### config.mk
export PLATFORM = ihp-sg13g2
export DESIGN_NAME = dram_ctrl_flat
export DESIGN_NICKNAME = d
export VERILOG_FILES = /design/src/rtl/dram_ctrl_if.sv /design/src/rtl/dram_ctrl.sv /design/src/flat_wrapper.sv
export SDC_FILE = /design/constraint.sdc
export NUM_CORES = 1
export LEC_CHECK = 0
export BUFFER_PORTS_ARGS = -buffer_cell sg13g2_buf_2
export CAP_MARGIN = 15
export CORE_MARGIN = 20
export CORE_UTILIZATION = 43
export DETAILED_ROUTE_END_ITERATION = 10
export HOLD_SLACK_MARGIN = 0.12
export PLACE_DENSITY = 0.7
export REMOVE_ABC_BUFFERS = 1
export SLEW_MARGIN = 20
export SYNTH_ARGS = -nofsm -noshare
export SYNTH_HDL_FRONTEND = slang
export SYNTH_SLANG_ARGS = --single-unit
### constraint.sdc
create_clock -name sysClk -period 1.65 [get_ports sysClk]
set_input_delay 0.0825 -clock sysClk [delete_from_list [all_inputs] [get_ports sysClk]]
set_output_delay 0.0825 -clock sysClk [all_outputs]
set_load 0.01 [all_outputs]
### src/rtl/dram_ctrl_if.sv
// -----------------------------------------------------------------------------
// dram_ctrl_if
// Bus bundle between the bus controller (master side) and the DRAM sequencer
// (slave side), plus the strobes the sequencer drives toward the SIMM sockets.
//
// Signals:
//   ramCEn     master->slave  DRAM select, active-low
//   cpuRWn     master->slave  1 = read, 0 = write
//   cpuSIZ     master->slave  transfer size, 00 = 4 bytes, 01 = 1, 10 = 2, 11 = 3
//   cpuAddrLo  master->slave  CPU A[1:0] (byte offset)
//   cpuAddr    master->slave  CPU longword address; row = upper ROW_W bits
//   dramAddr   slave->master  multiplexed row/column address
//   dramRASn   slave->master  row strobe, active-low
//   dramCASn   slave->master  column strobes, [3] = D31:24 ... [0] = D7:0
//   dramWEn    slave->master  write enable, active-low
//   ramACKn    slave->master  cycle acknowledge, active-low
// -----------------------------------------------------------------------------
interface dram_ctrl_if #(
    parameter int ROW_W = 11
);
    logic                 ramCEn;
    logic                 cpuRWn;
    logic [1:0]           cpuSIZ;
    logic [1:0]           cpuAddrLo;
    logic [2*ROW_W-1:0]   cpuAddr;
    logic [ROW_W-1:0]     dramAddr;
    logic                 dramRASn;
    logic [3:0]           dramCASn;
    logic                 dramWEn;
    logic                 ramACKn;

    modport master (
        output ramCEn, cpuRWn, cpuSIZ, cpuAddrLo, cpuAddr,
        input  dramAddr, dramRASn, dramCASn, dramWEn, ramACKn
    );

    modport slave (
        input  ramCEn, cpuRWn, cpuSIZ, cpuAddrLo, cpuAddr,
        output dramAddr, dramRASn, dramCASn, dramWEn, ramACKn
    );
endinterface

### src/rtl/dram_ctrl.sv
// -----------------------------------------------------------------------------
// dram_ctrl
// Sequences the DRAM array for the bus controller: turns a ramCEn select into
// a RAS / column-switch / CAS / acknowledge cycle with per-byte CAS lanes, and
// interleaves CAS-before-RAS refresh from a free-running interval timer.
// A pending refresh always wins over a CPU access at the decision point.
//
// Ports:
//   sysClk      in   system clock
//   sysRESETn   in   asynchronous active-low reset
//   bus         slave modport of dram_ctrl_if (CPU side in, DRAM strobes out)
//   refOverrun  out  sticky: timer expired while a refresh was still pending
//                    (only when DRAM_REFRESH_OVERRUN_EN is defined)
//
// Optional feature macro: DRAM_REFRESH_OVERRUN_EN
// -----------------------------------------------------------------------------
module dram_ctrl #(
    parameter int ROW_W   = 11,
    parameter int RAS_CYC = 2,
    parameter int CAS_CYC = 2,
    parameter int PRE_CYC = 2,
    parameter int REF_DIV = 390
) (
    input  logic        sysClk,
    input  logic        sysRESETn,
    dram_ctrl_if.slave  bus
`ifdef DRAM_REFRESH_OVERRUN_EN
    ,
    output logic        refOverrun
`endif
);
    localparam int CYC_MAX = (RAS_CYC > CAS_CYC) ?
                             ((RAS_CYC > PRE_CYC) ? RAS_CYC : PRE_CYC) :
                             ((CAS_CYC > PRE_CYC) ? CAS_CYC : PRE_CYC);
    localparam int CNT_W = $clog2(CYC_MAX + 1);
    localparam int TMR_W = $clog2(REF_DIV + 1);

    localparam logic [CNT_W-1:0] RAS_LAST = CNT_W'(RAS_CYC - 1);
    localparam logic [CNT_W-1:0] CAS_LAST = CNT_W'(CAS_CYC - 1);
    localparam logic [CNT_W-1:0] PRE_LAST = CNT_W'(PRE_CYC - 1);
    localparam logic [TMR_W-1:0] TMR_LOAD = TMR_W'(REF_DIV - 1);

    typedef enum logic [3:0] {
        S_IDLE, S_RAS, S_CAS, S_ACK, S_PRE, S_REF0, S_REF1, S_REF2, S_REF3
    } state_e;

    state_e             state_q, state_d;
    logic [CNT_W-1:0]   cnt_q, cnt_d;
    logic [TMR_W-1:0]   tmr_q, tmr_d;
    logic               ref_pend_q, ref_pend_d;
    logic               ras_n_q, ras_n_d;
    logic [3:0]         cas_n_q, cas_n_d;
    logic               we_n_q, we_n_d;
    logic               ack_n_q, ack_n_d;
    logic               col_sel_q, col_sel_d;
    logic [ROW_W-1:0]   col_q, col_d;
    logic [3:0]         mask_q, mask_d;
    logic               rd_q, rd_d;

    logic               ref_expire, ref_req, decide, release_all, go_ref;
    logic [3:0]         lane_mask;
    logic [2:0]         size_n;

    // Byte offset b drives lane [3-b]; the run of lanes is clipped at offset 3.
    always_comb begin
        lane_mask = 4'h0;
        size_n    = (bus.cpuSIZ == 2'b00) ? 3'd4 : {1'b0, bus.cpuSIZ};
        for (int b = 0; b < 4; b++) begin
            lane_mask[3-b] = (b >= int'(bus.cpuAddrLo)) &&
                             (b <  int'(bus.cpuAddrLo) + int'(size_n));
        end
    end

    always_comb begin
        // NOTE: every _d starts from its held value so no branch of the case can infer a latch.
        state_d     = state_q;
        cnt_d       = cnt_q;
        ras_n_d     = ras_n_q;
        cas_n_d     = cas_n_q;
        we_n_d      = we_n_q;
        ack_n_d     = ack_n_q;
        col_sel_d   = col_sel_q;
        col_d       = col_q;
        mask_d      = mask_q;
        rd_d        = rd_q;
        decide      = 1'b0;
        release_all = 1'b0;
        go_ref      = 1'b0;

        // A timer expiry in this clock already counts as a request, so refresh
        // beats a CPU select that arrives in the same clock.
        ref_expire = (tmr_q == '0);
        ref_req    = ref_pend_q | ref_expire;
        tmr_d      = ref_expire ? TMR_LOAD : tmr_q - 1'b1;

        case (state_q)
            S_IDLE: decide = 1'b1;
            S_RAS: begin
                if (bus.ramCEn) begin
                    release_all = 1'b1;
                end else begin
                    if (cnt_q == '0) begin
                        col_sel_d = 1'b1;
                        we_n_d    = rd_q;
                    end
                    if (cnt_q == RAS_LAST) begin
                        state_d = S_CAS;
                        cnt_d   = '0;
                        cas_n_d = rd_q ? 4'h0 : ~mask_q;
                    end else begin
                        cnt_d = cnt_q + 1'b1;
                    end
                end
            end
            S_CAS: begin
                if (bus.ramCEn) begin
                    release_all = 1'b1;
                end else if (cnt_q == CAS_LAST) begin
                    ack_n_d = 1'b0;
                    state_d = S_ACK;
                end else begin
                    cnt_d = cnt_q + 1'b1;
                end
            end
            S_ACK: release_all = bus.ramCEn;
            S_PRE: begin
                if (cnt_q == PRE_LAST) decide = 1'b1;
                else                   cnt_d  = cnt_q + 1'b1;
            end
            S_REF0: begin
                state_d = S_REF1;
                ras_n_d = 1'b0;
            end
            S_REF1: state_d = S_REF2;
            S_REF2: begin
                state_d = S_REF3;
                ras_n_d = 1'b1;
                cas_n_d = 4'hF;
            end
            S_REF3: begin
                state_d = S_PRE;
                cnt_d   = '0;
            end
            default: begin
                state_d   = S_IDLE;
                ras_n_d   = 1'b1;
                cas_n_d   = 4'hF;
                we_n_d    = 1'b1;
                ack_n_d   = 1'b1;
                col_sel_d = 1'b0;
            end
        endcase

        // Normal end of cycle and CPU abort share the same release into precharge.
        if (release_all) begin
            state_d   = S_PRE;
            cnt_d     = '0;
            ras_n_d   = 1'b1;
            cas_n_d   = 4'hF;
            we_n_d    = 1'b1;
            ack_n_d   = 1'b1;
            col_sel_d = 1'b0;
        end

        // IDLE and the last precharge clock share one arbitration point.
        if (decide) begin
            state_d = S_IDLE;
            if (ref_req) begin
                state_d = S_REF0;
                cas_n_d = 4'h0;
                go_ref  = 1'b1;
            end else if (!bus.ramCEn) begin
                state_d   = S_RAS;
                cnt_d     = '0;
                ras_n_d   = 1'b0;
                col_sel_d = 1'b0;
                rd_d      = bus.cpuRWn;
                mask_d    = lane_mask;
                col_d     = bus.cpuAddr[ROW_W-1:0];
            end
        end

        // Serving a refresh clears the pending flag unless a fresh expiry
        // lands while an older request is still the one being served.
        if (go_ref) ref_pend_d = ref_pend_q & ref_expire;
        else        ref_pend_d = ref_pend_q | ref_expire;
    end

`ifdef DRAM_REFRESH_OVERRUN_EN
    logic ovr_q, ovr_d;
    always_comb ovr_d = ovr_q | (ref_expire & ref_pend_q);
    assign refOverrun = ovr_q;
`endif

    always_ff @(posedge sysClk or negedge sysRESETn) begin
        if (!sysRESETn) begin
            // NOTE: reset drops every strobe immediately; the datapath latches are reset too so no X reaches the pins.
            state_q    <= S_IDLE;
            cnt_q      <= '0;
            tmr_q      <= TMR_LOAD;
            ref_pend_q <= 1'b0;
            ras_n_q    <= 1'b1;
            cas_n_q    <= 4'hF;
            we_n_q     <= 1'b1;
            ack_n_q    <= 1'b1;
            col_sel_q  <= 1'b0;
            col_q      <= '0;
            mask_q     <= 4'h0;
            rd_q       <= 1'b1;
`ifdef DRAM_REFRESH_OVERRUN_EN
            ovr_q      <= 1'b0;
`endif
        end else begin
            // NOTE: non-blocking assignments so every flop samples pre-edge values.
            state_q    <= state_d;
            cnt_q      <= cnt_d;
            tmr_q      <= tmr_d;
            ref_pend_q <= ref_pend_d;
            ras_n_q    <= ras_n_d;
            cas_n_q    <= cas_n_d;
            we_n_q     <= we_n_d;
            ack_n_q    <= ack_n_d;
            col_sel_q  <= col_sel_d;
            col_q      <= col_d;
            mask_q     <= mask_d;
            rd_q       <= rd_d;
`ifdef DRAM_REFRESH_OVERRUN_EN
            ovr_q      <= ovr_d;
`endif
        end
    end

    // The row phase passes the CPU row through a registered select: the CPU
    // holds its address for the whole select, and the row is valid from reset.
    assign bus.dramAddr = col_sel_q ? col_q : bus.cpuAddr[2*ROW_W-1:ROW_W];
    assign bus.dramRASn = ras_n_q;
    assign bus.dramCASn = cas_n_q;
    assign bus.dramWEn  = we_n_q;
    assign bus.ramACKn  = ack_n_q;
endmodule

### src/flat_wrapper.sv
// flat-port wrapper written by rule: the top's interface ports become plain ports
module dram_ctrl_flat 
#(
    parameter int ROW_W   = 11,
    parameter int RAS_CYC = 2,
    parameter int CAS_CYC = 2,
    parameter int PRE_CYC = 2,
    parameter int REF_DIV = 390
)
  (sysClk, sysRESETn, bus_ramCEn, bus_cpuRWn, bus_cpuSIZ, bus_cpuAddrLo, bus_cpuAddr, bus_dramAddr, bus_dramRASn, bus_dramCASn, bus_dramWEn, bus_ramACKn);
  dram_ctrl_if #(.ROW_W(ROW_W)) bus_i ();
  input  logic sysClk;
  input  logic sysRESETn;
  input wire logic [$bits(bus_i.ramCEn)-1:0] bus_ramCEn;
  input wire logic [$bits(bus_i.cpuRWn)-1:0] bus_cpuRWn;
  input wire logic [$bits(bus_i.cpuSIZ)-1:0] bus_cpuSIZ;
  input wire logic [$bits(bus_i.cpuAddrLo)-1:0] bus_cpuAddrLo;
  input wire logic [$bits(bus_i.cpuAddr)-1:0] bus_cpuAddr;
  output wire logic [$bits(bus_i.dramAddr)-1:0] bus_dramAddr;
  output wire logic [$bits(bus_i.dramRASn)-1:0] bus_dramRASn;
  output wire logic [$bits(bus_i.dramCASn)-1:0] bus_dramCASn;
  output wire logic [$bits(bus_i.dramWEn)-1:0] bus_dramWEn;
  output wire logic [$bits(bus_i.ramACKn)-1:0] bus_ramACKn;
  assign bus_i.ramCEn = bus_ramCEn;
  assign bus_i.cpuRWn = bus_cpuRWn;
  assign bus_i.cpuSIZ = bus_cpuSIZ;
  assign bus_i.cpuAddrLo = bus_cpuAddrLo;
  assign bus_i.cpuAddr = bus_cpuAddr;
  assign bus_dramAddr = bus_i.dramAddr;
  assign bus_dramRASn = bus_i.dramRASn;
  assign bus_dramCASn = bus_i.dramCASn;
  assign bus_dramWEn = bus_i.dramWEn;
  assign bus_ramACKn = bus_i.ramACKn;
  dram_ctrl #(.ROW_W(ROW_W), .RAS_CYC(RAS_CYC), .CAS_CYC(CAS_CYC), .PRE_CYC(PRE_CYC), .REF_DIV(REF_DIV)) u_core (.sysClk(sysClk), .sysRESETn(sysRESETn), .bus(bus_i));
endmodule
==> results.md, run 1 <==
- CP Max Fanout: 8
- Crit share post-route: 0.883
- Clk root buf: buf_4
- Syn Std Cell Area: 4070 um2
- Tmin final: 1.46 ns
- Worst setup margin: 0.193 ns
- CP Capture Type: register
- Fin. Hold Viols: 0
- Crit Path Class: reg2reg
- Routed WL per cell: 23.5 um
- Critical path's most frequent cell: buf_1
- Final Max Tran Viols: 0
- Total Neg Setup Slack: 0 ns
- Yosys warning total: 1
- Initial core utilization: 0.444
- Die area: 18800 um2
- Area Overhead vs Synth: 18.9%
- Postcts setup bufs: 0
- Input/output buffers: 47
- Die height: 137 um
- Largest net degree at the start of global routing: 9
- Cts repair resizes: 0
- Max Clock Skew: between 0.002 and 0.0025 ns
- Worst slack at placement: around 0.19 ns
- Std cell rows: 25
- Lkg Pwr: approximately 300 nW
- Critical path's largest stage delay: 0.31 ns
- Drt drc: 0
- Family with the most delay on the worst path: simple AND/OR/NAND/NOR gates
- Metal3 wire len: around 2800 um
- Power per cell area: 714 nW/um2
- Maxcap violations: 0
- DRT Metal2 WL: 4420 um
- Worst Tran Pin Value: around 0.3 ns
- Bufs on Longest Clock Path: 2
- Core area: 9160 um2
- Routed via count: between 1.5k and 2k
- Slew headroom: 0.882
- Total GRT Usage: 0.0545
- Syn Inst Count: 236
- ANT cells: 0
- Synthesized area per cell: approximately 17 um2
- Post-synth cell types: 31
- Vias in the first global route: about 1.9k
- WL Metal4: 139 um
- Share of cells above drive strength 1: 0.197
- First-pass GRT wire length: roughly 12000 um
- I/O Pins: 48
- Starting DRC count in detailed routing: 103
- Post-route ant nets: 0
- GPL Wtd Cong: around 0.53
- Most common cell after layout, fill and taps aside: buf_2
- Status: finished, final reports clean
- Nets@finish: around 350
- Critical path buffers and inverters: 2
- Final setup viols: 0
- Synth Register Bits: 40
- TAP cells: 0
- Hold WC Path Type: in2reg
- Pre-Repair DR Iteration Count: 4
- Worst VDD drop: around 4.8 mV
- Clk Latency, worst-skew pair: 0.22 ns
- Grt total ovfl: 0
- Max-fanout violation count: 0
- Initial antenna violation count: 0
- Critical path arrival: ~1.6 ns
- Total CTS buffers: 9
- Critical Path, Cell by Cell: nand2b_2, a21o_1, or4_1, buf_1, buf_1, o21ai_1
- Cts hold-fix bufs: 15
- Die Span X: between 100 and 150 um
- Clock-pin slew on the worst setup and hold paths: roughly 0.04 ns
- Commonest cells after routing, fill and taps aside: buf_2, dfrbpq_1, o21ai_1
- CTS tree: done
- Register area share after synthesis: 0.482
- Fmax: 686 MHz
- CTS HTree Levels: 3
- DR vias/cell: 6.10
- CP max stage cell: or4_1
- Clk sinks: 40
- Unrepaired setup endpoints after global routing: no
- Critical Path Start Type: register
- Routed wire length: 7390 um
- CP required: around 1.7 ns
- DP Wirelength: around 5800 um
tightest hold or removal path: cells and delay by family:
kind                   cells  cell delay (ns)
buffers and inverters      1             0.08
and+or+nand+nor            1             0.06
AOI/OAI and AO/OA          2             0.12
power by group:
group	switching, mW	internal, mW	total [mW]
clock	0.199	0.199	0.399
combinational	0.584	0.581	1.16
sequential	0.137	1.75	1.89
total	0.920	2.53	3.45
synth_stat cells:
cell type,number,area (um2)
dfrbpq_1,40,1960
o21ai_1,29,263
mux2_1,26,472
nor2_1,18,131
nand2_1,16,116
inv_1,15,81.6
a21oi_1,14,127
nor2b_1,9,81.6
buf_1,7,50.8
nand2b_1,7,63.5
nand3_1,7,63.5
nor3_1,7,63.5
a21o_1,4,50.8
a22oi_1,4,43.4
and2_1,4,36.3
xnor2_1,4,58.1
nand3b_1,3,38.1
or2_1,3,27.2
a221oi_1,2,29.0
buf_16,2,90.7
nand4_1,2,21.8
nor4_2,2,43.5
or3_1,2,25.4
xor2_1,2,29.0
buf_2,1,9.07
buf_8,1,23.6
mux2_2,1,20.0
nand2_2,1,10.9
nand2b_2,1,14.5
nor4_1,1,10.9
or4_1,1,14.5
worst paths after layout:
check / startpoint / endpoint / slack (ns) / depth (start not counted)
min reg2reg: u_core.tmr_q[0] / u_core.tmr_q[0] / 0.28 / 1
min in group asynchronous: sysRESETn / u_core.col_q[5] / 0.43 / 2
min: bus_cpuSIZ[1] / u_core.mask_q[0] / 0.15 / 4
max reg2reg: u_core.cnt_q[0] / u_core.mask_q[1] / 0.19 / 6
max in group asynchronous: sysRESETn / u_core.mask_q[1] / 0.70 / 4
max: u_core.cnt_q[0] / u_core.mask_q[1] / 0.19 / 6
final cells by class:
type / count / area (um2)
Fill cell: 512 / 4330
Sequential cell: 40 / 1960
Multi-Input combinational cell: 170 / 1850
Timing Repair Buffer: 81 / 811
Clock buffer: 9 / 131
Inverter: 15 / 81.6
sequential cells by signal, indices dropped and copies added, names as in the netlist:
| name | flops |
|---|---|
| u_core.col_q | 11 |
| u_core.tmr_q | 9 |
| u_core.bus.dramCASn | 4 |
| u_core.mask_q | 4 |
| u_core.state_q | 4 |
| u_core.cnt_q | 2 |
| u_core.bus.dramRASn | 1 |
| u_core.bus.dramWEn | 1 |
| u_core.bus.ramACKn | 1 |
| u_core.col_sel_q | 1 |
| u_core.rd_q | 1 |
| u_core.ref_pend_q | 1 |
cell families (layout without fill, tap and decap cells):
group / Yosys count / count (layout) / share of synthesized area
buffers and inverters: 26 / 105 / 0.0629
DFF: 40 / 40 / 0.482
AOI/OAI and AO/OA: 53 / 53 / 0.126
muxes: 27 / 27 / 0.121
xor gates and xnor gates: 6 / 6 / 0.0214
and+or+nand+nor: 84 / 84 / 0.187
layer usage:
metal,up-vias,share of wire,track usage
Metal5,-,0,0
Metal4,0,0.019,0
Metal3,30,0.38,0.0743
Metal2,879,0.60,0.154
Metal1,1013,-,-
through the flow:
stage / instance area (um2) / cells / util / power, mW / hold slack (ns)
3_5_place_dp: 4460 / 291 / 0.487 / 3.04 / 0.228
6_report: 4840 / 315 / 0.528 / 3.45 / 0.154
2_1_floorplan: 3900 / 225 / - / 2.65 / 0.164
4_1_cts: 4840 / 315 / 0.528 / 3.47 / 0.146
3_3_place_gp: 4460 / 291 / 0.487 / 3.02 / 0.224
5_1_grt: 4840 / 315 / 0.528 / 3.63 / 0.149
Note: power is estimated with default switching activity, not from simulation.
==> run 2: changes to the inputs <==
--- a/config.mk
+++ b/config.mk
@@ -8,10 +8,10 @@
 export BUFFER_PORTS_ARGS = -buffer_cell sg13g2_buf_2
 export CAP_MARGIN = 15
 export CORE_MARGIN = 20
-export CORE_UTILIZATION = 43
+export CORE_UTILIZATION = 50
 export DETAILED_ROUTE_END_ITERATION = 10
 export HOLD_SLACK_MARGIN = 0.12
-export PLACE_DENSITY = 0.7
+export PLACE_DENSITY = 0.79
 export REMOVE_ABC_BUFFERS = 1
 export SLEW_MARGIN = 20
 export SYNTH_ARGS = -nofsm -noshare
==> run 2 against run 1 <==
Against the previous run:
- first-iteration DRC count fell by 2.9%
- power is 0.35% higher
- die area is 10% lower
- global-route usage is 1.2 points higher
- setup slack gained 0.067 ns
- worst hold slack lost 0.0051 ns
- clock-buffer cell count stayed put
- via count grew 2.0%
- clock power is 1% higher
- clock skew increased by 0.0038 ns
- largest power group unchanged
- highest routed layer unchanged
==> results.md, run 2 (synthesis results as in run 1) <==
- Total Power: 3.46 mW
- Commonest cells after routing, fill and taps aside: buf_2, dfrbpq_1, o21ai_1
- Family with the most delay on the worst path: simple AND/OR/NAND/NOR gates
- Metal3 wire len: roughly 3000 um
- Final Max Tran Viols: 0
- CTS tree: done
- Critical path arrival: 1.50 ns
- Crit Path Class: reg2reg
- Final setup viols: 0
- Worst VDD drop: around 4.6 mV
- Pre-Repair DR Iteration Count: 4
- Die Span X: approximately 130 um
- Total GRT Usage: 0.0664
- Core Util, Final: 0.621
- GPL Wtd Cong: 0.536
- Share of cells above drive strength 1: 0.196
- Power per cell area: 715 nW/um2
- Drt drc: 0
- Critical path's largest stage delay: 0.25 ns
- Area Overhead vs Synth: 19.0%
- Clock-pin slew on the worst setup and hold paths: 0.04 ns
- Max reg flops: 11
- Vias in the first global route: 1970
- Clk Latency, worst-skew pair: 0.22 ns
- DR vias/cell: 6.21
- Grt total ovfl: 0
- Initial core utilization: 0.522
- DP Wirelength: 5800 um
- Std cell rows: 23
- First-pass GRT wire length: 12700 um
- Maxcap violations: 0
- CP Max Fanout: 8
- Biggest regs: u_core.col_q: 11 flops, u_core.tmr_q: 9 flops
- Fillers: 386
- Bufs on Longest Clock Path: 2
- Total Neg Setup Slack: 0 ns
- Worst setup margin: 0.260 ns
- Initial antenna violation count: 0
- CP required: about 1.8 ns
- CTS HTree Levels: 3
- CP max stage cell: buf_1
- Total CTS buffers: 9
- ANT cells: 0
- Fin. Hold Viols: 0
- Starting DRC count in detailed routing: 100
- Crit share post-route: 0.842
- Critical Path Start Type: register
- Routed wire length: 7970 um
- Routed via count: 1961
- Post-route ant nets: 0
- Input/output buffers: 47
- Hold WC Path Type: in2reg
- Clk sinks: 40
- Slew headroom: 0.885
- Register bank with the most flops: u_core.col_q
- TAP cells: 0
- Fmax: 719 MHz
- Lkg Pwr: 218 nW
- Most common cell after layout, fill and taps aside: buf_2
- Critical path buffers and inverters: 1
- Nets@finish: 348
- Highest routed layer: Metal4
- Unrepaired setup endpoints after global routing: no
- Largest net degree at the start of global routing: 9
- Status: finished, final reports clean
- Clk root buf: buf_4
- WL Metal4: 355 um
- I/O Pins: 48
- Worst slack at placement: 0.269 ns
- Cts repair resizes: 0
- CP Capture Type: register
- Max-fanout violation count: 0
- Worst Tran Pin Value: 0.287 ns
- Routed WL per cell: roughly 25 um
- Critical Path, Cell by Cell: nand3b_1, nor4_2, or4_1, buf_1, mux2_1
- Max Clock Skew: 0.00599 ns
- Core area: 7800 um2
- DRT Metal2 WL: 4640 um
- Tmin final: 1.39 ns
- Die height: ~130 um
- Die area: 17000 um2
-- run 2: changes by cell type in the layout (fill, tap and decap cells not counted), sizes merged --
cell	change
buf	+1
-- run 2: area by class of cell --
| type | instances | area [um2] | area share |
|---|---|---|---|
| Clock buffer | 9 | 131 | 0.0270 |
| Inverter | 15 | 81.6 | 0.0169 |
| Multi-Input combinational cell | 170 | 1850 | 0.383 |
| Sequential cell | 40 | 1960 | 0.404 |
| Timing Repair Buffer | 82 | 818 | 0.169 |
-- run 2: final timing paths --
kind / endpoint / start / slack [ns] / cells after the start
max: u_core.col_q[7] / u_core.tmr_q[1] / 0.26 / 5
min: u_core.mask_q[2] / bus_cpuSIZ[0] / 0.15 / 3
max reg2reg: u_core.col_q[7] / u_core.tmr_q[1] / 0.26 / 5
min reg2reg: u_core.tmr_q[0] / u_core.tmr_q[0] / 0.28 / 1
max in group asynchronous: u_core.mask_q[0] / sysRESETn / 0.71 / 4
min in group asynchronous: u_core.col_q[1] / sysRESETn / 0.45 / 2
-- run 2: stage by stage --
stage	cells	cell area [um2]	hold WS, ns
2_1_floorplan	225	3900	0.164
6_report	316	4840	0.149
3_3_place_gp	292	4470	0.225
5_1_grt	316	4840	0.154
3_5_place_dp	292	4470	0.240
4_1_cts	316	4840	0.143
-- run 2: timing repair --
item / in CTS / in global routing
hold buffers: 15 / 0
endpoints found under the hold margin: 18 / 0
setup buffers: 0 / 0
-- run 2: report_power, final --
| part | switching, mW | internal [mW] | total (mW) |
|---|---|---|---|
| combinational | 0.574 | 0.580 | 1.15 |
| clock | 0.203 | 0.200 | 0.403 |
| sequential | 0.156 | 1.75 | 1.91 |
-- run 2: routing by layer --
layer,GRT usage,up-vias
Metal4,0.00220,0
Metal5,0,-
Metal1,-,1012
Metal3,0.0884,57
Metal2,0.189,892
-- run 2: worst reg2reg max path, stage delays in order, from the launching register on --
cell      delay (ns)
dfrbpq_1        0.18
nand3b_1        0.23
nor4_2          0.20
or4_1           0.20
buf_1           0.25
mux2_1          0.22
==> run 3: changes to the inputs <==
--- a/config.mk
+++ b/config.mk
@@ -11,7 +11,7 @@
 export CORE_UTILIZATION = 50
 export DETAILED_ROUTE_END_ITERATION = 10
 export HOLD_SLACK_MARGIN = 0.12
-export PLACE_DENSITY = 0.79
+export PLACE_DENSITY = 0.82
 export REMOVE_ABC_BUFFERS = 1
 export SLEW_MARGIN = 20
 export SYNTH_ARGS = -nofsm -noshare
==> constraint.sdc (replaced) <==
create_clock -name sysClk -period 1.2 [get_ports sysClk]
set_input_delay 0.06 -clock sysClk [delete_from_list [all_inputs] [get_ports sysClk]]
set_output_delay 0.06 -clock sysClk [all_outputs]
set_load 0.01 [all_outputs]
==> run 3 against run 2 <==
Against the previous run:
- worst hold slack got worse by 0.016 ns
- flip-flop and latch count unchanged
- clock skew about the same
- critical endpoint is now u_core.col_q[0]
- die area unchanged
==> results.md, run 3 (synthesis results as in run 1) <==
- Die Span X: 130 um
- Crit share post-route: 0.988
- Pre-Repair DR Iteration Count: 4
- ANT cells: 0
- Register bank with the most flops: u_core.col_q
- Critical path buffers and inverters: 1
- Fin. Hold Viols: 0
- Unrepaired setup endpoints after global routing: yes
- Commonest cells after routing, fill and taps aside: buf_2, dfrbpq_1, o21ai_1
- Vias in the first global route: 1952
- Std cell rows: 23
- Post-route ant nets: 0
- Total CTS buffers: 9
- Clk Latency, worst-skew pair: 0.23 ns
- Critical path's largest stage delay: 0.19 ns
- Bufs on Longest Clock Path: 2
- Grt total ovfl: 0
- Biggest regs: u_core.col_q: 11 flops, u_core.tmr_q: 9 flops
- TAP cells: 0
- Switch Pwr: 1.35 mW
- CP Max Fanout: 8
- Initial core utilization: 0.522
- Fillers: 372
- Status: finished, final reports clean
- Final setup viols: 0
- Final Max Tran Viols: 0
- GPL Wtd Cong: ~0.51
- Area Overhead vs Synth: 24.0%
- CTS HTree Levels: 3
- Total GRT Usage: 0.0654
- Logic pwr share: 0.363
- Nets@finish: between 300 and 400
- Clk sinks: 40
- DP Wirelength: roughly 6000 um
- Family with the most delay on the worst path: simple AND/OR/NAND/NOR gates
- Core Util, Final: 0.647
- Critical path arrival: between 1 and 1.5 ns
- Routed WL per cell: 24.3 um
- Core area: 7800 um2
- Critical Path Start Type: register
- Max reg flops: 11
- Largest net degree at the start of global routing: 9
- Die height: 130 um
- Multi-input logic area: 1880 um2
- Most common cell after layout, fill and taps aside: buf_2
- Starting DRC count in detailed routing: 138
- Worst VDD drop: 9.66 mV
- I/O Pins: 48
- Fmax: 843 MHz
- Routed via count: 1949
- Input/output buffers: 47
- Clock power frac: 0.114
- Slew headroom: 0.894
- Worst Tran Pin Value: ~0.27 ns
- CP required: about 1.3 ns
- Maxcap violations: 0
- Lkg Pwr: between 200 and 250 nW
- CP Capture Type: register
- Switching Share: 0.273
- Critical Path, Cell by Cell: or3_1, nor4_2, or4_1, buf_4, mux2_2
- DR vias/cell: 5.84
- Drt drc: 0
- Crit Path Class: reg2reg
- Clk root buf: buf_4
- CP max stage cell: dfrbpq_2
- Hold WC Path Type: in2reg
- Max-fanout violation count: 0
- Seq. cell area: 1970 um2
- CTS tree: done
- Routed wire length: between 8000 and 9000 um
- Die area: 17000 um2
- Hold Slack: approximately 0.13 ns
- Clock-pin slew on the worst setup and hold paths: ~0.040 ns
- Power per cell area: approximately 980 nW/um2
- Initial antenna violation count: 0
- Pint: approximately 3.6 mW
- Tmin final: 1.19 ns
- First-pass GRT wire length: 12300 um
- Max Clock Skew: approximately 0.0061 ns
- Share of cells above drive strength 1: 0.240
- Sequential share of power: 0.523
==> run 3: repair_timing <==
action / CTS / global route
setup buffers: 0 / 4
hold endpoints to repair: 15 / 0
pin swaps: 1 / 3
resized for setup: 1 / 16
endpoints found under the setup margin: 6 / 26
hold buffers: 14 / 0
==> run 3: worst paths after layout <==
check,startpoint,endpoint,slack (ns),cells after the start
max,u_core.tmr_q[5],u_core.col_q[0],0.01,5
min,bus_cpuSIZ[0],u_core.mask_q[0],0.13,4
max reg2reg,u_core.tmr_q[5],u_core.col_q[0],0.01,5
min reg2reg,u_core.tmr_q[2],u_core.tmr_q[2],0.28,1
max in group asynchronous,sysRESETn,u_core.bus.dramCASn[2],0.85,2
min in group asynchronous,sysRESETn,u_core.tmr_q[2],0.21,2
==> run 3: metrics by stage <==
| step | setup WS (ns) | instances | TNS [ns] | power [mW] | area (um2) |
|---|---|---|---|---|---|
| 5_1_grt | -0.0362 | 334 | -0.231 | 5.17 | 5050 |
| 6_report | 0.0142 | 334 | 0 | 4.94 | 5050 |
| 2_1_floorplan | -0.252 | 225 | -4.15 | 3.64 | 3900 |
| 3_3_place_gp | 0.00171 | 307 | 0 | 4.21 | 4600 |
| 3_5_place_dp | 0.00810 | 307 | 0 | 4.26 | 4600 |
| 4_1_cts | 0.00511 | 330 | 0 | 4.85 | 4960 |
==> run 3: area by class of cell <==
cell class | count | area share
Sequential cell | 40 | 0.389
Multi-Input combinational cell | 170 | 0.372
Timing Repair Buffer | 100 | 0.197
Clock buffer | 9 | 0.0259
Inverter | 15 | 0.0162
==> run 3: worst reg2reg max path: stages (launching register included) <==
cell,delay (ns)
dfrbpq_2,0.19
or3_1,0.17
nor4_2,0.18
or4_1,0.19
buf_4,0.16
mux2_2,0.18
==> run 3: power by group through the flow <==
stage	Sequential [mW]	Combinational, mW	Clock, mW
final	2.58	1.79	0.565
after global routing	2.61	1.93	0.623
after CTS	2.58	1.70	0.573
after detailed placement	2.60	1.66	0
after global placement	2.58	1.62	0
after floorplan	2.63	1.01	0
==> run 3: metal layers <==
layer | vias up | wire, um | GRT usage
Metal1 | 1045 | - | -
Metal5 | - | 0 | 0
Metal2 | 871 | 4810 | 0.180
Metal4 | 0 | 231 | 0.00138
Metal3 | 33 | 3060 | 0.0919
